==> config.mk <==
export PLATFORM = ihp-sg13g2
export DESIGN_NAME = pipe_hazard_ctrl
export DESIGN_NICKNAME = d
export VERILOG_FILES = /design/src/rtl/pipe_ctrl_pkg.sv /design/src/rtl/load_use_detect.sv /design/src/rtl/pipe_hazard_ctrl.sv
export SDC_FILE = /design/constraint.sdc
export NUM_CORES = 1
export LEC_CHECK = 0
export BUFFER_PORTS_ARGS = -buffer_cell sg13g2_buf_4
export CORE_UTILIZATION = 30
export CTS_CLUSTER_SIZE = 4
export DETAILED_ROUTE_END_ITERATION = 16
export GPL_ROUTABILITY_DRIVEN = 0
export HOLD_SLACK_MARGIN = 0.02
export PLACE_DENSITY = 0.53
export SYNTH_ARGS = -nofsm -noshare
export SYNTH_HDL_FRONTEND = slang
export SYNTH_SLANG_ARGS = --single-unit
export TNS_END_PERCENT = 100
==> constraint.sdc <==
create_clock -name clk_i -period 1.9 [get_ports clk_i]
set_clock_uncertainty 0.05 [all_clocks]
set_input_delay 0.38 -clock clk_i [delete_from_list [all_inputs] [get_ports clk_i]]
set_output_delay 0.38 -clock clk_i [all_outputs]
set_load 0.03 [all_outputs]
==> src/rtl/pipe_ctrl_pkg.sv <==
// pipe_ctrl_pkg: shared state encoding and sizing for the pipeline hazard controller
package pipe_ctrl_pkg;
  localparam int REG_ADDR_W = 5;
  localparam int DEF_WAIT_LIMIT = 255;
  typedef enum logic {RUN, MEM_WAIT} state_t;
endpackage

==> src/rtl/load_use_detect.sv <==
// load_use_detect: flags an ID-stage read of a register a load in EX has not produced yet
module load_use_detect
  import pipe_ctrl_pkg::*;
(
  input  logic [REG_ADDR_W-1:0] rs1_i,
  input  logic [REG_ADDR_W-1:0] rs2_i,
  input  logic                  use_rs1_i,
  input  logic                  use_rs2_i,
  input  logic [REG_ADDR_W-1:0] rd_i,
  input  logic                  memread_i,
  output logic                  hazard_o
);
  assign hazard_o = memread_i && rd_i != '0 &&
                    ((use_rs1_i && rs1_i == rd_i) || (use_rs2_i && rs2_i == rd_i));
endmodule

==> src/rtl/pipe_hazard_ctrl.sv <==
// pipe_hazard_ctrl: stall/flush control for a 5-stage pipeline (memory wait > load-use > branch)
module pipe_hazard_ctrl
  import pipe_ctrl_pkg::*;
#(
  parameter int WAIT_LIMIT = DEF_WAIT_LIMIT,
  parameter int CNT_W      = 16
) (
  input  logic                  clk_i,
  input  logic                  rst_i,
  input  logic [REG_ADDR_W-1:0] id_rs1_i,
  input  logic [REG_ADDR_W-1:0] id_rs2_i,
  input  logic                  id_use_rs1_i,
  input  logic                  id_use_rs2_i,
  input  logic [REG_ADDR_W-1:0] ex_rd_i,
  input  logic                  ex_memread_i,
  input  logic                  branch_taken_i,
  input  logic                  dmem_req_i,
  input  logic                  dmem_ack_i,
  output logic                  pc_we_o,
  output logic                  ifid_we_o,
  output logic                  idex_we_o,
  output logic                  exmem_we_o,
  output logic                  ifid_flush_o,
  output logic                  idex_flush_o,
  output logic                  memwb_bubble_o,
  output logic [CNT_W-1:0]      stall_cnt_o,
  output logic                  err_o
);
  localparam int WW = $clog2(WAIT_LIMIT + 1);
  state_t          r_state;
  state_t          w_state_nxt;
  logic [WW-1:0]   r_wait_cnt;
  logic [CNT_W-1:0] r_stall_cnt;
  logic            r_err;
  logic            w_lu;
  logic            w_wait;
  logic            w_pc_we;
  logic            w_ex_we;
  logic            w_ifid_flush;
  logic            w_idex_flush;
  load_use_detect u_lud (
    .rs1_i     (id_rs1_i),
    .rs2_i     (id_rs2_i),
    .use_rs1_i (id_use_rs1_i),
    .use_rs2_i (id_use_rs2_i),
    .rd_i      (ex_rd_i),
    .memread_i (ex_memread_i),
    .hazard_o  (w_lu)
  );
  // Once in MEM_WAIT only the ack matters; the request line is not re-sampled.
  always_comb begin
    w_wait       = (r_state == MEM_WAIT) ? !dmem_ack_i : (dmem_req_i && !dmem_ack_i);
    w_state_nxt  = w_wait ? MEM_WAIT : RUN;
    w_pc_we      = !w_wait && !w_lu;
    w_ex_we      = !w_wait;
    w_idex_flush = !w_wait && w_lu;
    w_ifid_flush = !w_wait && !w_lu && branch_taken_i;
  end
  assign pc_we_o        = rst_i && w_pc_we;
  assign ifid_we_o      = rst_i && w_pc_we;
  assign idex_we_o      = rst_i && w_ex_we;
  assign exmem_we_o     = rst_i && w_ex_we;
  assign ifid_flush_o   = !rst_i || w_ifid_flush;
  assign idex_flush_o   = !rst_i || w_idex_flush;
  assign memwb_bubble_o = !rst_i || w_wait;
  assign stall_cnt_o    = r_stall_cnt;
  assign err_o          = r_err;
  // The wait counter includes the RUN cycle that opens the wait, so it equals the number of stalled cycles.
  always_ff @(posedge clk_i or negedge rst_i) begin
    if (!rst_i) begin
      r_state     <= RUN;
      r_wait_cnt  <= '0;
      r_stall_cnt <= '0;
      r_err       <= 1'b0;
    end else begin
      r_state     <= w_state_nxt;
      r_wait_cnt  <= !w_wait ? '0 : (r_wait_cnt == WW'(WAIT_LIMIT) ? r_wait_cnt : r_wait_cnt + 1'b1);
      r_err       <= r_err || (w_wait && r_wait_cnt == WW'(WAIT_LIMIT - 1));
      r_stall_cnt <= (!w_pc_we && r_stall_cnt != '1) ? r_stall_cnt + 1'b1 : r_stall_cnt;
    end
  end
endmodule

; ---- Word-level counts from Yosys, hierarchy flattened
; Cells that the tools add are included.
[totals]
out_inout_bits = 24
input_bits = 23
reg_bits = 26
[op_classes]
add_sub_neg = 2
eq_ne = 6
reduce_logical = 23
muxes = 4
[ops]
columns = op, n
row1 = 16-bit by 1-bit adder with 16-bit output (second input constant), 1
row2 = 8-bit equality test (second input constant), 2
row3 = 8-bit 2-to-1 mux, 2
row4 = 16-bit inequality test (second input constant), 1
row5 = 1-bit logical AND, 12
row6 = 5-bit equality test, 2
row7 = 8-bit by 1-bit adder with 8-bit output (second input constant), 1
row8 = 1-bit logical NOT, 5
row9 = 1-bit logical OR, 5
row10 = 5-bit nonzero test, 1
row11 = 1-bit 2-to-1 mux, 2
row12 = 2-bit inequality test (second input constant), 1

; ---- Longest topological paths before layout
; Gate-level depths: netlist of the first run.
[depth]
word_depth = 8
depth_mapped = 7

; ---- Cells and area by module
; Synthesis of the first run repeated with hierarchy kept, for this count alone.
[unflattened]
hier_cells = 146
area_unflattened_um2 = 2574.6
[modules_own_cells]
columns = mod, n_inst, area_per_inst_um2, seq_area_each_um2, cells_per_inst
row1 = pipe_hazard_ctrl, 1, 2333.3, 1273.7, 129
row2 = load_use_detect, 1, 241.3, 0.0, 17

; ---- Worst setup path after synthesis of the first run
; No wires, ideal clock.
[synth_timing]
kind = input port to output port
from = input dmem_req_i
to = output pc_we_o
arrival_ns = 1.392
required_time_ns = 1.470
slack_ns = 0.078
path_buffers = 2
stages = 6
cell_sequence = nor2_1 or2_1 buf_1 nand2_1 nor2_1 buf_1
[synth_via]
elab_chain_len = 5
[synth_lines]
columns = item, line_no
row1 = from (decl), pipe_hazard_ctrl.sv:17  ; input logic dmem_req_i,
row2 = 1-bit logical AND, pipe_hazard_ctrl.sv:52  ; w_wait = (r_state == MEM_WAIT) ? !dmem_ack_i : (dmem_req_i && !dmem_ack_i);
row3 = 1-bit 2-to-1 mux, pipe_hazard_ctrl.sv:52
row4 = 1-bit logical NOT, pipe_hazard_ctrl.sv:54  ; w_pc_we = !w_wait && !w_lu;
row5 = 1-bit logical AND, pipe_hazard_ctrl.sv:54
row6 = 1-bit logical AND, -
row7 = to (decl), pipe_hazard_ctrl.sv:19  ; output logic pc_we_o,
; No other way between the ends.

; ---- Worst setup path in the final report of the first run
[layout_timing]
from = input ex_rd_i[3]
to = output idex_flush_o
[layout_via]
elab_chain_len = 6
elab_cells_between_ends = 10
cone_classes = 2 x eq/ne / 8 x reduce/logical
[layout_lines]
columns = item, line_no
row1 = from (decl), pipe_hazard_ctrl.sv:14  ; input logic [REG_ADDR_W-1:0] ex_rd_i,
row2 = 5-bit equality test, load_use_detect.sv:14  ; ((use_rs1_i && rs1_i == rd_i) || (use_rs2_i && rs2_i == rd_i));
row3 = 1-bit logical AND, load_use_detect.sv:14
row4 = 1-bit logical OR, load_use_detect.sv:14
row5 = 1-bit logical AND *, load_use_detect.sv:13  ; assign hazard_o = memread_i && rd_i != '0 &&
row6 = 1-bit logical AND *, pipe_hazard_ctrl.sv:56  ; w_idex_flush = !w_wait && w_lu;
row7 = 1-bit logical OR *, pipe_hazard_ctrl.sv:64  ; assign idex_flush_o = !rst_i || w_idex_flush;
row8 = to (decl), pipe_hazard_ctrl.sv:24  ; output logic idex_flush_o,
; Mark *: on every way between the ends. The rest lies on a longest branch, timed or not.

==> impl_results.md, run 1 <==
- Worst flop-to-flop path endpoint: stall_cnt_o[6]
- Final setup margin: 163 ps
- Synth top area share: 50.9%
- Post-route ant nets: 0
- DPL Wire Length: 4580 µm
- Synth area leaders: dfrbpq_1 51%, xor2_1 6.4%, xnor2_1 4.6%
- CP startpoint kind: input port
- Initial Util: 31.7%
- Worst slack at placement: 107 ps
- Hold Path Sink: stall_cnt_o[3]
- FF-to-FF Start: stall_cnt_o[2]
- Hold Crit Class: register to register
- Sequential area share after synthesis: 50.9%
- Total negative slack: 0 ps
- Vias in the first global route: 1234
- Via Count: 1161
- Worst Hold Depth: 1
- # IOs: 47
- Drt pass-1 iters: 4
- Worst slew pin tran: 353 ps
- XOR/XNOR Fraction of Synth Area: 11.0%
- Post-synthesis compound-gate area fraction: 8.41%
- Finished Layout Cells: 200
- Initial antenna violation count: 0
- Most common cell after layout, fill and taps aside: buf_4
- Pins over their fanout limit: 0
- CP Class: input port to output pin
- Post-synthesis simple-gate area fraction: 23.9%
- RSZ-0062 raised after global routing: false
- Row count: 23
- Vias per std cell: 5.81
- Syn_nets: 167
- Biggest area consumer among synthesized cells: dfrbpq_1
- Final Critical Period: 1740 ps
- WL Metal4: 89 µm
- Synth cell types: 26
- Yosys warnings: 1
- Syn_area_per_cell: 17.4 µm²
- #FFs+latches synth: 26
- Tap Cells: 0
- Antenna diode count: 0
- Most frequent cells in the layout: 51 x buf_4, 26 x dfrbpq_1, 11 x inv_1, 11 x xor2_1, 10 x o21ai_1
- Clock Latency Late Sink: 200 ps
- Cell count after placement: 193
- Clk sinks: 26
- DRC: 0
- Congestion Overflow GR: 0
- Root Driver: buf_4
- Final hold vios: 0
- Input/output buffers: 46
- Final slew viol count: 0
- Normalized max-slew margin: 85.9%
- First-pass GRT wire length: 8480 µm
- CTS clk-pin slew, worst paths: 50 ps
- Worst reg-to-reg setup slack: 340 ps
- GRT Total Usage: 4.99%
- Peak Freq: 576 MHz
- Post-CTS Resized: 0
- Hold Crit Start: stall_cnt_o[3]
- Worst Setup End Kind: output pin
- Crit path max fanout: 3
- Peak VDD IR: 4770 µV
- Worst R2R Path Depth: 6
- Die X: 126 µm
- Share of layout cells above drive strength 1: 28.0%
- DRC marker count from the first detailed-route iteration: 58
- Pleak: 307 nW
- Die area: 15900 µm²
- Area growth syn-to-layout: 30.8%
- H-tree depth: 2
- CTS tree: built
- Cell Pwr Density: 419 nW/µm²
- Setup Buffers After CTS: 0
- Average wire per standard cell: 28.0 µm
- Finish-stage setup viols: 0
- Post-synthesis mux area share: 2.18%
- Worst path required time: 1470 ps
- Die Span Y: 126 µm
- Largest net degree at the start of global routing: 9
- Run status: completed
- Routed Metal2 length: 3310 µm
- Worst Path Arrival: 1310 ps
- Max_cap viols: 0
- Tcrit/Tclk final: 91.4%
- Hold Buf Count CTS: 0
- TritonCTS Buffers: 5
- Largest family of logic cells by synthesized area: simple AND/OR/NAND/NOR gates
- Core ar.: 7890 µm²
- Syn Std Cell Area: 2500 µm²
- Syn Inst Count: 144
- Drt total wl: 5590 µm
- Metal3 Wirelength: 2190 µm
- Buffer depth of the longest clock path: 2
- Nets@finish: 223
==> critical path, stage by stage <==
cell	delay (ps)
buf_4	70
xor2_1	100
nor4_1	180
a22oi_1	150
nor2_1	160
nand2_1	80
nand2_1	60
buf_4	120
==> power breakdown <==
| group | internal (mW) | switching (mW) |
|---|---|---|
| sequential | 0.817 | 0.0520 |
| combinational | 0.137 | 0.137 |
| clock | 0.101 | 0.126 |
| total | 1.06 | 0.315 |
==> metal layers <==
metal | track usage [%] | part of all wire [%]
Metal4 | 0.120 | 1.6
Metal5 | 0 | 0
Metal3 | 7.43 | 39
Metal2 | 13.1 | 59
==> area by class of cell <==
cell class	count	area, µm²
timing repair buffer	54	726
multi-input combinational	104	1140
inverter	9	49.0
sequential	26	1270
clock inverter	2	10.9
clock buffer	5	72.6
fill	492	4620
==> cell families after synthesis <==
kind of cell	after synthesis
buffers and inverters	14
XOR/XNOR	19
multiplexers	3
AND/OR/NAND/NOR	60
flip-flops	26
AO/OA/AOI/OAI	22
==> cell usage after synthesis <==
library cell,count
a21oi_1,8
a21oi_2,1
a22oi_1,3
and2_1,7
and2_2,1
and3_1,4
and4_1,4
and4_2,3
buf_1,4
buf_2,1
dfrbpq_1,26
inv_1,9
mux2_1,3
nand2_1,9
nand2b_1,1
nand3_1,7
nand4_1,7
nor2_1,6
nor2b_1,1
nor3_1,5
nor4_1,2
o21ai_1,10
or2_1,2
or4_1,1
xnor2_1,8
xor2_1,11
==> metrics by stage <==
step | area (µm²) | hold slack [ps] | total power [mW] | utilization, %
2_1_floorplan | 2500 | 222 | 1.01 | -
3_3_place_gp | 3190 | 232 | 1.16 | 40.4
3_5_place_dp | 3190 | 240 | 1.16 | 40.4
4_1_cts | 3270 | 255 | 1.38 | 41.5
5_1_grt | 3270 | 265 | 1.43 | 41.5
6_report | 3270 | 249 | 1.37 | 41.5
==> state kept, by name, indices dropped and copies added (netlist names) <==
| name | count |
|---|---|
| err_o | 1 |
| r_state | 1 |
| r_wait_cnt | 8 |
| stall_cnt_o | 16 |
==> how the worst max path moves through the flow <==
stage	from	endpoint	slack, ps	cells after the start
after floorplan	dmem_req_i	pc_we_o	80	6
after global placement	ex_rd_i[1]	stall_cnt_o[0]	170	9
after detailed placement	ex_rd_i[3]	stall_cnt_o[3]	110	9
after CTS	ex_rd_i[3]	idex_flush_o	150	8
after global routing	ex_rd_i[3]	idex_flush_o	20	8
final	ex_rd_i[3]	idex_flush_o	160	8
No activity file was read; power rests on OpenSTA's default activity.
==> run 2, diff against run 1 <==
- MAX_ROUTING_LAYER: unset -> Metal4
==> run 2 against run 1 <==
Final area is the same. Non-clock buffer count is the same. Total power shrank 0.10%. Cell count is the same. Combinational power is essentially flat. Clock power is essentially flat. Worst hold slack lost 1.1 ps. Sequential share of layout area is the same. Global-route usage grew 2.0 points. Wire length shrank 0.43%. First-iteration DRC count grew 38%. Largest cell class unchanged. Largest power group unchanged.
==> impl_results.md, run 2 (same netlist as run 1, synthesis figures left out) <==
- Worst R2R Path Depth: 6 (unchanged)
- Register share of total power: 63.5% (about the same)
- GRT Metal4 Usage: 0.120% (unchanged)
- Peak Freq: 577 MHz (+0.25%)
- Comb power frac: 20.0% (about the same)
- Drt pass-1 iters: 4 (unchanged)
- Core ar.: 7890 µm² (unchanged)
- Post-route ant nets: 0 (unchanged)
- Finish-stage setup viols: 0 (unchanged)
- Final Critical Period: 1730 ps (-4.35 ps)
- First-pass GRT wire length: 8560 µm (+0.93%)
- Normalized max-slew margin: 86.3% (+0.39 points)
- Pleak: 307 nW (unchanged)
- Initial Util: 31.7% (unchanged)
- CP Class: input port to output pin
- Hold Crit Class: register to register
- Tcrit/Tclk final: 91.2% (-0.23 points)
- Finished Cell Area: 3270 µm² (unchanged)
- Antenna diode count: 0 (unchanged)
- Post-CTS Resized: 0 (unchanged)
- Share of layout cells above drive strength 1: 28.0% (unchanged)
- GRT Total Usage: 6.98% (+2.0 points)
- Pins over their fanout limit: 0 (unchanged)
- Worst Hold Depth: 1 (unchanged)
- Drt total wl: 5570 µm (-0.43%)
- CTS tree: built
- CP Cell Sequence: buf_4 > xor2_1 > nor4_1 > a22oi_1 > nor2_1 > nand2_1 > nand2_1 > buf_4
- DRC: 0 (unchanged)
- Die area: 15900 µm² (unchanged)
- Post-DP Area: 3190 µm² (unchanged)
- Worst Setup End Kind: output pin
- Peak VDD IR: 4790 µV (+0.25%)
- Worst slew pin tran: 344 ps (-9.67 ps)
- DPL Wire Length: 4580 µm (unchanged)
- Cell Pwr Density: 418 nW/µm² (-0.10%)
- Clock Latency Late Sink: 200 ps (about the same)
- Max FFs per register: 16 (unchanged)
- CTS clk-pin slew, worst paths: 50 ps (about the same)
- Die Span Y: 126 µm (unchanged)
- Nets@finish: 223 (unchanged)
- Row count: 23 (unchanged)
- Grt Metal2 use: 13.2% (+0.090 points)
- Total negative slack: 0 ps (unchanged)
- Final hold vios: 0 (unchanged)
- Fill cell count: 492 (unchanged)
- Internal: 1.06 mW (about the same)
- Die X: 126 µm (unchanged)
- RSZ-0062 raised after global routing: false
- TritonCTS Buffers: 5 (unchanged)
- Run status: completed
- Worst Path Arrival: 1300 ps (about the same)
- Metal3 Use GR: 7.43% (unchanged)
- DRC marker count from the first detailed-route iteration: 80 (+38%)
- Root Driver: buf_4
- Vias in the first global route: 1233 (-0.081%)
- Via Count: 1180 (+1.6%)
- Min Hold Slack: 248 ps (-1.09 ps)
- Initial antenna violation count: 0 (unchanged)
- Hold Buf Count CTS: 0 (unchanged)
- Max_cap viols: 0 (unchanged)
- Most used routing layer: Metal2
- CP startpoint kind: input port
- Input/output buffers: 46 (unchanged)
- Final slew viol count: 0 (unchanged)
- Vias per std cell: 5.90 (+1.6%)
- Clk sinks: 26 (unchanged)
- Average wire per standard cell: 27.8 µm (-0.43%)
- Tap Cells: 0 (unchanged)
- Most frequent cells in the layout: 51 x buf_4, 26 x dfrbpq_1, 11 x inv_1, 11 x xor2_1, 10 x o21ai_1
- Net switching power: 313 µW (-0.47%)
- # IOs: 47 (unchanged)
- Congestion Overflow GR: 0 (unchanged)
- Most common cell after layout, fill and taps aside: buf_4
- H-tree depth: 2 (unchanged)
- Setup Buffers After CTS: 0 (unchanged)
- Crit path max fanout: 3 (unchanged)
- Area growth syn-to-layout: 30.8% (unchanged)
- Sw frac: 22.9% (-0.084 points)
- Worst path required time: 1470 ps (about the same)
- CP max-delay cell: nor4_1
- Largest net degree at the start of global routing: 9 (unchanged)
- Buffer depth of the longest clock path: 2 (unchanged)
- Clock share of power: 16.5% (about the same)
- Crit path largest cell delay: 180 ps (about the same)
## run 2: through the flow
step                      instances  power (mW)  util [%]  setup WS, ps
final                           200        1.37      41.5           168
after global routing            200        1.43      41.5          15.4
after CTS                       200        1.38      41.5           154
after detailed placement        193        1.16      40.4           107
after global placement          193        1.16      40.4           166
after floorplan                 144        1.01         -          77.9
## run 2: worst max-delay path: cells and delay by family
kind	cells	cell delay [ps]
AO/OA/AOI/OAI	1	150
XOR/XNOR	1	100
buffers and inverters	2	190
AND/OR/NAND/NOR	4	480
## run 2: final timing paths
check,start,to,slack (ps)
setup / recovery,ex_rd_i[3],idex_flush_o,170
hold / removal,stall_cnt_o[3],stall_cnt_o[3],250
setup reg to reg,stall_cnt_o[0],stall_cnt_o[6],360
hold reg to reg,stall_cnt_o[3],stall_cnt_o[3],250
max in group asynchronous,rst_i,stall_cnt_o[15],970
min in group asynchronous,rst_i,r_wait_cnt[4],550
## run 2: cell type report
class                      count  area [µm²]  share of cell area, %
sequential                    26        1270                   38.9
multi-input combinational    104        1140                   34.8
clock buffer                   5        72.6                   2.22
clock inverter                 2        10.9                  0.333
timing repair buffer          54         726                   22.2
inverter                       9        49.0                   1.50
## run 2: routing by layer
metal   share of wire (%)  wire length [µm]  up-vias
Metal5                  0                 0        -
Metal1                  -                 -      639
Metal2                 58              3260      529
Metal3                 40              2230       12
Metal4                1.4                78        0
## run 2: power groups by stage
| stage | Combinational (mW) | Clock (mW) | Sequential, mW |
|---|---|---|---|
| after floorplan | 0.0843 | 0 | 0.922 |
| after global routing | 0.296 | 0.254 | 0.879 |
| after global placement | 0.278 | 0 | 0.877 |
| after detailed placement | 0.278 | 0 | 0.883 |
| after CTS | 0.279 | 0.234 | 0.872 |
| final | 0.274 | 0.226 | 0.869 |
